==> src/rtl/panel_pkg.sv <==
// rtl/panel_pkg.sv - shared mode encodings and pixel sample type for panel_pattern (gradient mode: PANEL_PATTERN_GRADIENT_EN)
package panel_pkg;

    typedef enum logic [1:0] {
        MODE_STRIPE   = 2'd0,
        MODE_CHECKER  = 2'd1,
        MODE_SOLID    = 2'd2,
        MODE_GRADIENT = 2'd3
    } panel_mode_t;

    // Default channel width; a block with a different COLOR_W declares its own
    // sample struct with the same field layout.
    localparam int PANEL_COLOR_W = 8;

    typedef struct packed {
        logic [PANEL_COLOR_W-1:0] red;
        logic [PANEL_COLOR_W-1:0] green;
        logic [PANEL_COLOR_W-1:0] blue;
        logic [PANEL_COLOR_W-1:0] alpha;
    } panel_rgba_t;

endpackage

==> src/rtl/panel_anim_counter.sv <==
// rtl/panel_anim_counter.sv - tick divider, directional modulo offset and mode/dir latching
import panel_pkg::*;

module panel_anim_counter #(
    parameter int PERIOD_LOG2 = 3,
    parameter int TICK_DIV    = 1
) (
    input  logic                   clk,
    input  logic                   rst_n,
    input  logic                   tick,
    input  logic [1:0]             mode,
    input  logic                   dir,
    output logic [PERIOD_LOG2-1:0] offset,
    output panel_mode_t            act_mode,
    output logic                   act_dir
);

    localparam int DIV_W = (TICK_DIV > 1) ? $clog2(TICK_DIV) : 1;
    localparam logic [DIV_W-1:0] DIV_LAST = DIV_W'(TICK_DIV - 1);

    logic [DIV_W-1:0] div_cnt;
    logic             div_wrap;

    assign div_wrap = (div_cnt == DIV_LAST);

    // Count ticks; on the wrapping tick step the offset in the direction sampled on that tick.
    always_ff @(posedge clk or negedge rst_n) begin
        if (!rst_n) begin
            div_cnt  <= '0;
            offset   <= '0;
            act_mode <= MODE_STRIPE;
            act_dir  <= 1'b0;
        end else if (tick) begin
            act_mode <= panel_mode_t'(mode);
            act_dir  <= dir;
            if (div_wrap) begin
                div_cnt <= '0;
                if (dir) begin
                    offset <= offset - PERIOD_LOG2'(1);
                end else begin
                    offset <= offset + PERIOD_LOG2'(1);
                end
            end else begin
                div_cnt <= div_cnt + DIV_W'(1);
            end
        end
    end

endmodule

==> src/rtl/panel_pattern.sv <==
// rtl/panel_pattern.sv - animated RGBA test-pattern source with valid/ack output register (gradient mode: PANEL_PATTERN_GRADIENT_EN)
import panel_pkg::*;

module panel_pattern #(
    parameter int COORD_W     = 10,
    parameter int COLOR_W     = 8,
    parameter int PERIOD_LOG2 = 3,
    parameter int TICK_DIV    = 1
) (
    input  logic               clk,
    input  logic               rst_n,
    input  logic               valid,
    input  logic               tick,
    input  logic [COORD_W-1:0] x,
    input  logic [COORD_W-1:0] y,
    input  logic [1:0]         mode,
    input  logic               dir,
    input  logic               ack,
    output logic               ready,
    output logic               validOut,
    output logic [COLOR_W-1:0] red,
    output logic [COLOR_W-1:0] green,
    output logic [COLOR_W-1:0] blue,
    output logic [COLOR_W-1:0] alpha
);

    typedef struct packed {
        logic [COLOR_W-1:0] red;
        logic [COLOR_W-1:0] green;
        logic [COLOR_W-1:0] blue;
        logic [COLOR_W-1:0] alpha;
    } rgba_t;

    localparam logic [COLOR_W-1:0] HALF = COLOR_W'(1) << (COLOR_W - 1);
    localparam logic [COLOR_W-1:0] FULL = '1;

    logic [PERIOD_LOG2-1:0] offset;
    panel_mode_t            act_mode;
    logic                   act_dir;
    logic [COORD_W-1:0]     p;
    logic [COLOR_W-1:0]     solid;
    logic                   stripe_lit;
    logic                   checker_lit;
    logic                   accept;
    rgba_t                  pix;
    rgba_t                  sample;

    panel_anim_counter #(
        .PERIOD_LOG2 (PERIOD_LOG2),
        .TICK_DIV    (TICK_DIV)
    ) u_anim (
        .clk      (clk),
        .rst_n    (rst_n),
        .tick     (tick),
        .mode     (mode),
        .dir      (dir),
        .offset   (offset),
        .act_mode (act_mode),
        .act_dir  (act_dir)
    );

    assign ready  = !validOut || ack;
    assign accept = valid && ready && !tick;

    assign p           = x + COORD_W'(offset);
    assign stripe_lit  = (p[PERIOD_LOG2-1:0] == '0);
    assign checker_lit = p[PERIOD_LOG2] ^ y[PERIOD_LOG2];

    // Offset left-aligned into a colour channel: pad LSBs or drop offset LSBs.
    generate
        if (PERIOD_LOG2 < COLOR_W) begin : g_solid_pad
            assign solid = COLOR_W'(offset) << (COLOR_W - PERIOD_LOG2);
        end else if (PERIOD_LOG2 == COLOR_W) begin : g_solid_eq
            assign solid = offset;
        end else begin : g_solid_trunc
            assign solid = offset[PERIOD_LOG2-1 -: COLOR_W];
        end
    endgenerate

    // Pattern function for the currently latched mode.
    always_comb begin
        pix = '0;
        case (act_mode)
            MODE_CHECKER: begin
                if (checker_lit) begin
                    pix = '{red: HALF, green: HALF, blue: HALF, alpha: FULL};
                end
            end
            MODE_SOLID: begin
                pix = '{red: solid, green: solid, blue: solid, alpha: FULL};
            end
`ifdef PANEL_PATTERN_GRADIENT_EN
            MODE_GRADIENT: begin
                pix = '{red: COLOR_W'(p), green: COLOR_W'(y), blue: '0, alpha: FULL};
            end
`endif
            default: begin
                if (stripe_lit) begin
                    pix = '{red: HALF, green: '0, blue: '0, alpha: FULL};
                end
            end
        endcase
    end

    // Output register loads only on acceptance and otherwise holds for the consumer.
    always_ff @(posedge clk or negedge rst_n) begin
        if (!rst_n) begin
            validOut <= 1'b0;
            sample   <= '0;
        end else if (accept) begin
            validOut <= 1'b1;
            sample   <= pix;
        end else if (ack) begin
            validOut <= 1'b0;
        end
    end

    assign red   = sample.red;
    assign green = sample.green;
    assign blue  = sample.blue;
    assign alpha = sample.alpha;

endmodule

==> config.mk <==
export PLATFORM = asap7
export DESIGN_NAME = panel_pattern
export DESIGN_NICKNAME = d
export VERILOG_FILES = /design/src/rtl/panel_pkg.sv /design/src/rtl/panel_anim_counter.sv /design/src/rtl/panel_pattern.sv
export SDC_FILE = /design/constraint.sdc
export NUM_CORES = 1
export LEC_CHECK = 0
export BUFFER_PORTS_ARGS = -buffer_cell BUFx2_ASAP7_75t_R
export CELL_PAD_IN_SITES_DETAIL_PLACEMENT = 1
export CELL_PAD_IN_SITES_GLOBAL_PLACEMENT = 2
export CORE_MARGIN = 0.5
export CORE_UTILIZATION = 24
export CORNER = BC
export DETAILED_ROUTE_END_ITERATION = 7
export PLACE_DENSITY = 0.75
export SYNTH_ARGS = -nofsm -noshare
export SYNTH_HDL_FRONTEND = slang
export SYNTH_SLANG_ARGS = --single-unit
export TNS_END_PERCENT = 1
==> constraint.sdc <==
# times in ps, capacitances in fF
create_clock -name clk -period 200 [get_ports clk]
set_input_delay 30 -clock clk [delete_from_list [all_inputs] [get_ports clk]]
set_output_delay 30 -clock clk [all_outputs]
set_load 0.5 [all_outputs]
==> flow_summary_export.csv, run 1 <==
group,metric,value,unit
power_and_ir_drop,p_total,436,uW
clocking,cts.sinks,11,
timing,skew,1.68,ps
timing,finalSetupViolations,0,
clocking,postCtsSetupBuffers,0,
timing,finalHoldViolations,0,
global_route,grt_pass1_wl,371,um
floorplan,die_y,8.26,um
finish,diodes,0,
critical_path,worst-endpoint-required,216,ps
global_route,track_usage,4.40,%
global_route,grt_pass1_vias,933,
finish,fin_cells,189,
timing,layout_min_cycle_time,175,ps
route,drtIter0Drc,3,
floorplan,core,50.4,sq um
floorplan,dieArea,68.2,sq um
timing,setup_tns,0,ps
yosys,ys.flop_type,"DFFASRHQNx1",
timing,rsz0062_at_grt,"false",
yosys,avgSynthCellArea,0.122,sq um
place,dp_cells,184,
job,max_cap_violations,0,
timing,relSlewSlack,88.3,%
yosys,ys_warn_count,1,
clocking,root_buffer,"BUFx2",
route,drc,0,
power_and_ir_drop,cellPowerDensity,27700,mW/mm^2
route,routed_wl,216,um
place,place.gp.congestion,0.508,
clocking,htreeDepth,1,
route,vias,851,
place,io_buffers,31,
critical_path,cp_max_fo,4,
yosys,ys_seq_area_share,33.0,%
global_route,grt-ovfl-total,0,
power_and_ir_drop,peakVddDrop,3820,uV
route,ant_nets,0,
finish,syn_to_final_growth,24.6,%
hold_path,hold_class,"in -> async",
timing,hold_slack,10.8,ps
critical_path,crit_type,"reg -> reg",
yosys,synth_area,12.6,sq um
clocking,cts_max_path_buffers,2,
floorplan,start_util,25.1,%
clocking,clk_pin_slew_worst_paths,15,ps
timing,post-route-period-util,87.6,%
critical_path,cp-end-kind,"flop",
place,placedInstanceArea,15.4,sq um
clocking,clk_latency,29,ps
status,outcome,"completed",
finish,nets,166,
clocking,cts_buffers,3,
yosys,postSynthCellCount,104,
timing,fmax,5710,MHz
clocking,cts_tree,"built",
route,post_drt_wl_per_cell,1.14,um
route,drt-vias-per-instance,4.50,
critical_path,crit_path_start_kind,"flop",
timing,tightestPinTransition,37.4,ps
clocking,cts_hold_buf,1,
finish,fin_area,15.7,sq um
global_route,grt_max_degree,12,
yosys,ys_ff_latch,11,
yosys,async_flop_share,100,%
route,drt-pass1-iter-count,2,
floorplan,io_pins,62,
floorplan,rows,26,
finish,drive_above_1_share,45.3,%
critical_path,cp.arrival,191,ps
power_and_ir_drop,p_leak,0.00754,uW
timing,slew_viol_final,0,
clocking,cts_resized,0,
yosys,synth.distinct_cells,25,
place,dp_hpwl,191,um
floorplan,die_w,8.26,um
-- critical path: stages, from the launching register on --
cell	delay (ps)
DFFASRHQNx1	53
INVx1	14
OA211x2	24
AO211x2	19
XNOR2x1	16
OA211x2	24
AOI22x1	10
-- final timing paths --
path                             startpoint                to  slack (ps)  cells past startpoint
min                                   rst_n          green[5]          11                      2
max reg2reg                u_anim.offset[2]          alpha[6]          25                      6
min reg2reg                        green[6]          green[6]          38                      1
max                        u_anim.offset[2]          alpha[6]          25                      6
min in group clk                      valid          validOut          14                      2
max in group asynchronous             rst_n  u_anim.offset[1]         178                      2
-- registers in the layout, summed over array words and instances (netlist names) --
register and cells:
alpha 1, green 3, red 1, u_anim.act_mode 2, u_anim.offset 3, validOut 1
-- area by class of cell --
type                            instances  area [sq um]
Timing Repair Buffer                   34          2.51
Tie cell                               26          1.14
Clock buffer                            4         0.292
Sequential cell                        11          4.17
Tap cell                               52          1.52
Inverter                               17         0.758
Multi-Input combinational cell         45          5.37
Fill cell                             314          34.7
-- cells in the mapped netlist, types with 2 or more instances --
cell type,number,area [sq um]
OA21x2,4,0.408
XNOR2x2,6,0.962
OR3x1,5,0.437
OAI21x1,2,0.233
AND3x1,2,0.175
OA211x2,3,0.350
AO21x1,3,0.262
AND2x2,4,0.350
NAND2x1,4,0.350
INVx1,16,0.700
BUFx6f,2,0.292
AO211x2,2,0.467
XOR2x2,2,0.321
DFFASRHQNx1,11,4.17
AOI22x1,2,0.292
BUFx2,27,1.97
-- report_power, final --
| part | switching (uW) | total (uW) | internal (uW) |
|---|---|---|---|
| clock network | 27.1 | 53.6 | 26.5 |
| registers | 21.6 | 131 | 109 |
| logic | 103 | 252 | 149 |
-- through the flow --
step	setup WS, ps	utilization [%]
2_1_floorplan	29.7	-
3_3_place_gp	28.3	30.5
3_5_place_dp	25.2	30.5
4_1_cts	22.8	31.2
5_1_grt	17.4	31.2
6_report	24.8	31.2
-- cell families (layout without fill, tap and decap cells) --
| logic type | after synthesis | after routing | share of synthesized area, % |
|---|---|---|---|
| adder cells (fa/ha/maj) | 1 | 1 | 1.04 |
| AND/OR/NAND/NOR | 18 | 18 | 13.0 |
| buffers and inverters | 46 | 55 | 23.9 |
| other | 2 | 26 | 0.692 |
| flip-flops | 11 | 11 | 33.0 |
| XOR/XNOR | 9 | 9 | 11.5 |
| AO/OA/AOI/OAI | 17 | 17 | 16.8 |
-- layout by cell type, fill, tap and decap left out, drive strengths merged, types with 2 or more instances in the layout --
master	instances
AND2	4
AO211	2
AO21	3
OA21	4
XOR2	2
NAND2	4
AOI22	2
BUF	38
OA211	3
XNOR2	7
TIELO	15
INV	17
AND3	2
OAI21	2
TIEHI	11
DFFASRHQN	11
OR3	5
-- per-layer routing --
metal	wire length [um]	GRT usage, %	vias to the layer above
M1	-	-	334
M2	74	7.99	435
M3	102	8.68	59
M4	24	2.46	23
M5	15	2.45	0
M6	0	0	0
M7	0	0	-
(Power assumes the default switching activity.)
==> inputs of run 2 (changes only) <==
--- a/config.mk
+++ b/config.mk
@@ -14,3 +14,3 @@
 export DETAILED_ROUTE_END_ITERATION = 7
-export PLACE_DENSITY = 0.75
+export PLACE_DENSITY_LB_ADDON = 0.1
 export SYNTH_ARGS = -nofsm -noshare
==> constraint.sdc (replaced) <==
# times in ps, capacitances in fF
create_clock -name clk -period 200 [get_ports clk]
set_input_delay 10 -clock clk [delete_from_list [all_inputs] [get_ports clk]]
set_output_delay 10 -clock clk [all_outputs]
set_load 0.5 [all_outputs]
==> run 2 against run 1 <==
Wire length increased by 2.3%. Cell count increased by 2.1%. Die area unchanged. Maximum frequency increased by 5.7%. Register-to-register slack improved by 9.5 ps. Sequential share of layout area decreased by 0.51 points. Largest power group unchanged.
==> flow_summary_export.csv, run 2 (synthesis results as in run 1) <==
group,metric,value,unit
critical_path,worst-endpoint-required,216,ps
power_and_ir_drop,seqPwrFrac,28.9,%
critical_path,r2r_end,"alpha[6]",
finish,n_fill_cell,319,
finish,diodes,0,
route,routed_wl,221,um
critical_path,rrSetupSlack,34,ps
hold_path,hold_class,"in -> async",
critical_path,cp.arrival,181,ps
clocking,cts.sinks,11,
clocking,root_buffer,"BUFx2",
critical_path,crit_type,"reg -> reg",
finish,syn_to_final_growth,27.0,%
critical_path,critPathTopFamily,"compound AO/OA/AOI/OAI gates",
timing,finalSetupViolations,0,
timing,fmax,6030,MHz
place,placedInstanceArea,15.5,sq um
clocking,cts_tree,"built",
clocking,postCtsSetupBuffers,0,
power_and_ir_drop,power_switching,153,uW
finish,final_common_cell,"BUFx2",
place,dp_cells,185,
global_route,grt-ovfl-total,0,
place,place.gp.congestion,0.490,
finish,area.sequential,4.17,sq um
critical_path,rr_worst_depth,6,
global_route,grt_pass1_wl,377,um
power_and_ir_drop,swShare,34.4,%
power_and_ir_drop,power_frac_comb,58.9,%
place,dp_hpwl,192,um
floorplan,die_w,8.26,um
job,max_cap_violations,0,
floorplan,dieArea,68.2,sq um
critical_path,cp_slowest_cell,"DFFASRHQNx1",
power_and_ir_drop,pwr-share-clk,12.3,%
finish,multi_input_area,5.37,sq um
route,post_drt_wl_per_cell,1.15,um
floorplan,start_util,25.1,%
timing,finalHoldViolations,0,
timing,skew,1.54,ps
critical_path,cp_max_fo,2,
floorplan,core,50.4,sq um
finish,fin_cells,193,
power_and_ir_drop,cellPowerDensity,27600,mW/mm^2
route,drc,0,
route,drt-vias-per-instance,4.26,
route,drtIter0Drc,12,
critical_path,crit_path_start_kind,"flop",
finish,layout_common_cells,"BUFx2, INVx1, TIELOx1",
finish,nets,170,
critical_path,cp-end-kind,"flop",
power_and_ir_drop,p_leak,0.00773,uW
timing,setup_tns,0,ps
critical_path,cpMostUsedCell,"OA211x2",
timing,hold_slack,2.32,ps
critical_path,r2r_start,"u_anim.offset[0]",
timing,layout_min_cycle_time,166,ps
floorplan,die_y,8.26,um
power_and_ir_drop,peakVddDrop,3490,uV
floorplan,rows,26,
timing,post-route-period-util,82.9,%
clocking,clk_latency,29,ps
timing,tightestPinTransition,39.2,ps
finish,fin_area,16.1,sq um
power_and_ir_drop,power.internal,291,uW
place,io_buffers,31,
critical_path,max_stage_delay,47,ps
timing,rsz0062_at_grt,"false",
route,ant_nets,0,
clocking,clk_pin_slew_worst_paths,15,ps
global_route,track_usage,4.42,%
finish,drive_above_1_share,46.8,%
global_route,grt_pass1_vias,910,
clocking,cts_max_path_buffers,2,
critical_path,crit_buf_inv,1,
critical_path,worstPathCellList,"INVx2, OA211x2, AO211x2, XNOR2x1, OA211x2, AOI22x1",
route,drt-pass1-iter-count,2,
global_route,grt_max_degree,12,
status,outcome,"completed",
floorplan,io_pins,62,
timing,slew_viol_final,0,
route,vias,823,
clocking,htreeDepth,1,
clocking,cts_buffers,3,
timing,relSlewSlack,87.8,%
-- run 2: worst max path at each step --
stage / to / slack, ps / cells after the start / start
CTS: alpha[6] / 33 / 6 / u_anim.offset[0]
detailed placement: alpha[6] / 36 / 6 / u_anim.offset[0]
floorplan: alpha[6] / 30 / 7 / u_anim.offset[0]
finish: alpha[6] / 34 / 6 / u_anim.offset[0]
global placement: alpha[6] / 36 / 6 / u_anim.offset[0]
global route: alpha[6] / 29 / 6 / u_anim.offset[0]
-- run 2: timing repair --
item / in CTS / in global routing
hold buffers: 4 / 0
gates resized for setup: 0 / 0
endpoints found under the hold margin: 12 / 0
-- run 2: worst register-to-register path: cells and delay by family (launching register included) --
kind	cells	stage delay, ps
buffers and inverters	1	8
XOR/XNOR	1	16
AO/OA/AOI/OAI	4	81
flip-flops	1	47
-- run 2: area by class of cell --
class	count	area share, %
multi-input cells	45	33.4
flip-flops and latches	11	26.0
clock buffers	4	1.82
tie cells	26	7.08
well taps	52	9.45
repair buffers	38	17.5
inverters	17	4.72
-- run 2: through the flow --
step	util (%)	total power (uW)	worst slack (ps)
2_1_floorplan	-	363	29.7
3_3_place_gp	30.7	391	35.7
3_5_place_dp	30.7	393	35.6
4_1_cts	31.8	450	33.3
5_1_grt	31.8	466	28.9
6_report	31.8	443	34.3
-- run 2: power by group through the flow --
stage / logic (uW) / clock network (uW) / registers, uW
floorplan: 233 / 0 / 130
global placement: 260 / 0 / 131
detailed placement: 263 / 0 / 130
CTS: 265 / 56.1 / 129
global route: 276 / 59.2 / 130
finish: 261 / 54.4 / 128
-- run 2: routing by layer --
layer | share of wire [%] | track usage, % | vias to the layer above | wire (um)
M7 | 0 | 0 | - | 0
M6 | 0 | 0 | 0 | 0
M5 | 5.9 | 2.32 | 0 | 13
M4 | 11 | 1.97 | 16 | 25
M3 | 44 | 8.49 | 55 | 98
M2 | 38 | 8.84 | 409 | 84
M1 | - | - | 343 | -
==> inputs of run 3 (changes only) <==
Settings changed: ABC_AREA from default to 1, CORE_UTILIZATION 24 to 22.
Clock period 200 ps to 134 ps, I/O delays scaled along.
==> run 3 against run 2 <==
The flow now finishes with violations (setup timing). Non-clock buffer count is 16 higher. Highest routed layer unchanged. Global-route usage hardly changed. Synthesized area is 0.58% higher. Via count is 12% higher. Wire length is 6.3% higher. Register-to-register slack worse by 52 ps.
==> flow_summary_export.csv, run 3 <==
group,metric,value,unit
clocking,cts_buffers,3,
critical_path,r2r_end,"red[7]",
critical_path,cp.arrival,170,ps
job,max_cap_violations,0,
finish,diodes,0,
yosys,avgSynthCellArea,0.116,sq um
floorplan,start_util,22.2,%
critical_path,rr_worst_depth,8,
clocking,clk_latency,30,ps
route,vias,920,
power_and_ir_drop,cellPowerDensity,43000,mW/mm^2
timing,post-route-period-util,114,%
critical_path,rrSetupSlack,-18,ps
yosys,synth.top_cells.by_count,"BUFx2, INVx1, DFFASRHQNx1",
floorplan,dieArea,74.0,sq um
timing,finalHoldViolations,0,
yosys,ys_seq_area_share,32.8,%
clocking,cts.sinks,11,
hold_path,whs_endpoint,"u_anim.act_mode[1]",
floorplan,die_w,8.60,um
finish,final_common_cell,"BUFx2",
yosys,async_flop_share,100,%
finish,drive_above_1_share,49.4,%
power_and_ir_drop,p_leak,0.00925,uW
timing,relSlewSlack,88.2,%
power_and_ir_drop,peakVddDrop,6180,uV
status,violations,"setup timing",
timing,layout_min_cycle_time,152,ps
place,dp_hpwl,208,um
critical_path,worst-endpoint-required,152,ps
global_route,grt-ovfl-total,0,
yosys,ys_warn_count,1,
timing,fmax,6570,MHz
global_route,grt_pass1_vias,1005,
timing,finalSetupViolations,6,
timing,rsz0062_at_grt,"true",
floorplan,io_pins,62,
yosys,synth.distinct_cells,23,
route,drt-vias-per-instance,4.18,
place,placedInstanceArea,16.9,sq um
timing,skew,1.01,ps
place,place.gp.congestion,0.493,
clocking,htreeDepth,1,
timing,fin_ws,-18.2,ps
yosys,ys.flop_type,"DFFASRHQNx1",
critical_path,r2r_start,"u_anim.offset[0]",
yosys,postSynthCellCount,110,
global_route,track_usage,4.44,%
yosys,synth_area,12.7,sq um
floorplan,core,57.2,sq um
route,routed_wl,235,um
route,post_drt_wl_per_cell,1.07,um
critical_path,crit_path_start_kind,"flop",
status,outcome,"complete, but fails checks",
yosys,netlist_top_cells_area,"DFFASRHQNx1, BUFx2, XOR2x2",
yosys,synth.most_common_cell,"BUFx2",
route,drc,0,
hold_path,hp-start,"tick",
critical_path,cp_max_fo,3,
critical_path,crit_type,"reg -> reg",
hold_path,whs_path_depth,3,
global_route,grt_pass1_wl,421,um
route,ant_nets,0,
yosys,synth_top_area_share,32.8,%
critical_path,cp-end-kind,"flop",
timing,slew_viol_final,0,
hold_path,hold_class,"in -> reg",
timing,setup_tns,-80.0,ps
route,drt-pass1-iter-count,2,
place,preCtsSetupSlack,-25.5,ps
finish,layout_common_cells,"BUFx2, TIELOx1, BUFx3",
clocking,cts_tree,"built",
clocking,cts_max_path_buffers,2,
finish,syn_to_final_growth,41.5,%
clocking,clk_pin_slew_worst_paths,17,ps
floorplan,die_y,8.60,um
route,drtIter0Drc,7,
yosys,ys_ff_latch,11,
timing,hold_slack,6.63,ps
finish,final_util,31.5,%
yosys,synth_top_cell_by_area,"DFFASRHQNx1",
timing,tightestPinTransition,37.8,ps
finish,fin_area,18.0,sq um
place,io_buffers,31,
clocking,root_buffer,"BUFx2",
global_route,grt_max_degree,12,
floorplan,rows,28,
finish,nets,193,
-- run 3: per-stage QoR --
step / power [uW] / instances
2_1_floorplan: 505 / 134
3_3_place_gp: 631 / 208
3_5_place_dp: 635 / 208
4_1_cts: 785 / 220
5_1_grt: 809 / 220
6_report: 774 / 220
-- run 3: cell families (layout without fill, tap and decap cells) --
| family | Yosys count | after routing | share of synthesized area, % |
|---|---|---|---|
| buffers and inverters | 48 | 78 | 24.0 |
| and+or+nand+nor | 26 | 26 | 20.0 |
| AOI/OAI and AO/OA | 15 | 15 | 12.6 |
| DFF | 11 | 11 | 32.8 |
| xor gates and xnor gates | 7 | 7 | 8.94 |
| other | 2 | 26 | 0.688 |
| adders and majority gates | 1 | 1 | 1.03 |
-- run 3: timing repair --
| action | in CTS | in global routing |
|---|---|---|
| setup endpoints to repair | 7 | 7 |
| hold endpoints to repair | 13 | 0 |
| pin swaps | 3 | 0 |
| hold buffers | 7 | 0 |
| setup buffers | 1 | 0 |
| resized for setup | 2 | 0 |
-- run 3: cell type report --
type                    count  area (sq um)
clock buffers               4         0.452
fillers                   353          39.2
inverters                  20         0.962
multi-input cells          49          5.41
flip-flops and latches     11          4.17
well taps                  56          1.63
tie cells                  26          1.14
repair buffers             54          4.23
-- run 3: how the worst max path moves through the flow --
stage / from / endpoint / cells past startpoint
after floorplan: u_anim.offset[1] / red[7] / 7
after global placement: u_anim.offset[0] / red[7] / 8
after detailed placement: u_anim.offset[0] / u_anim.offset[2] / 5
after CTS: u_anim.offset[0] / red[7] / 8
after global routing: u_anim.offset[0] / red[7] / 8
final: u_anim.offset[0] / red[7] / 8
-- run 3: where the power goes --
| part | switching [uW] | internal, uW |
|---|---|---|
| Sequential | 29.5 | 161 |
| Clock | 47.8 | 80.2 |
| Combinational | 194 | 261 |
| Total | 272 | 502 |
-- run 3: per-layer routing --
layer,global-route usage (%),wire length (um),vias to the layer above
M1,-,-,380
M2,8.73,89,458
M3,9.03,113,58
M4,1.98,21,24
M5,1.78,10,0
M6,0,0,0
M7,0,0,-
-- run 3: critical path, stage by stage, from the launching register on --
cell	delay, ps
DFFASRHQNx1	51
NOR2x1	13
INVx1	9
NOR2x1	11
OAI21x1	14
INVx2	9
NAND2x2	9
AOI21x1	12
AOI21x1	10
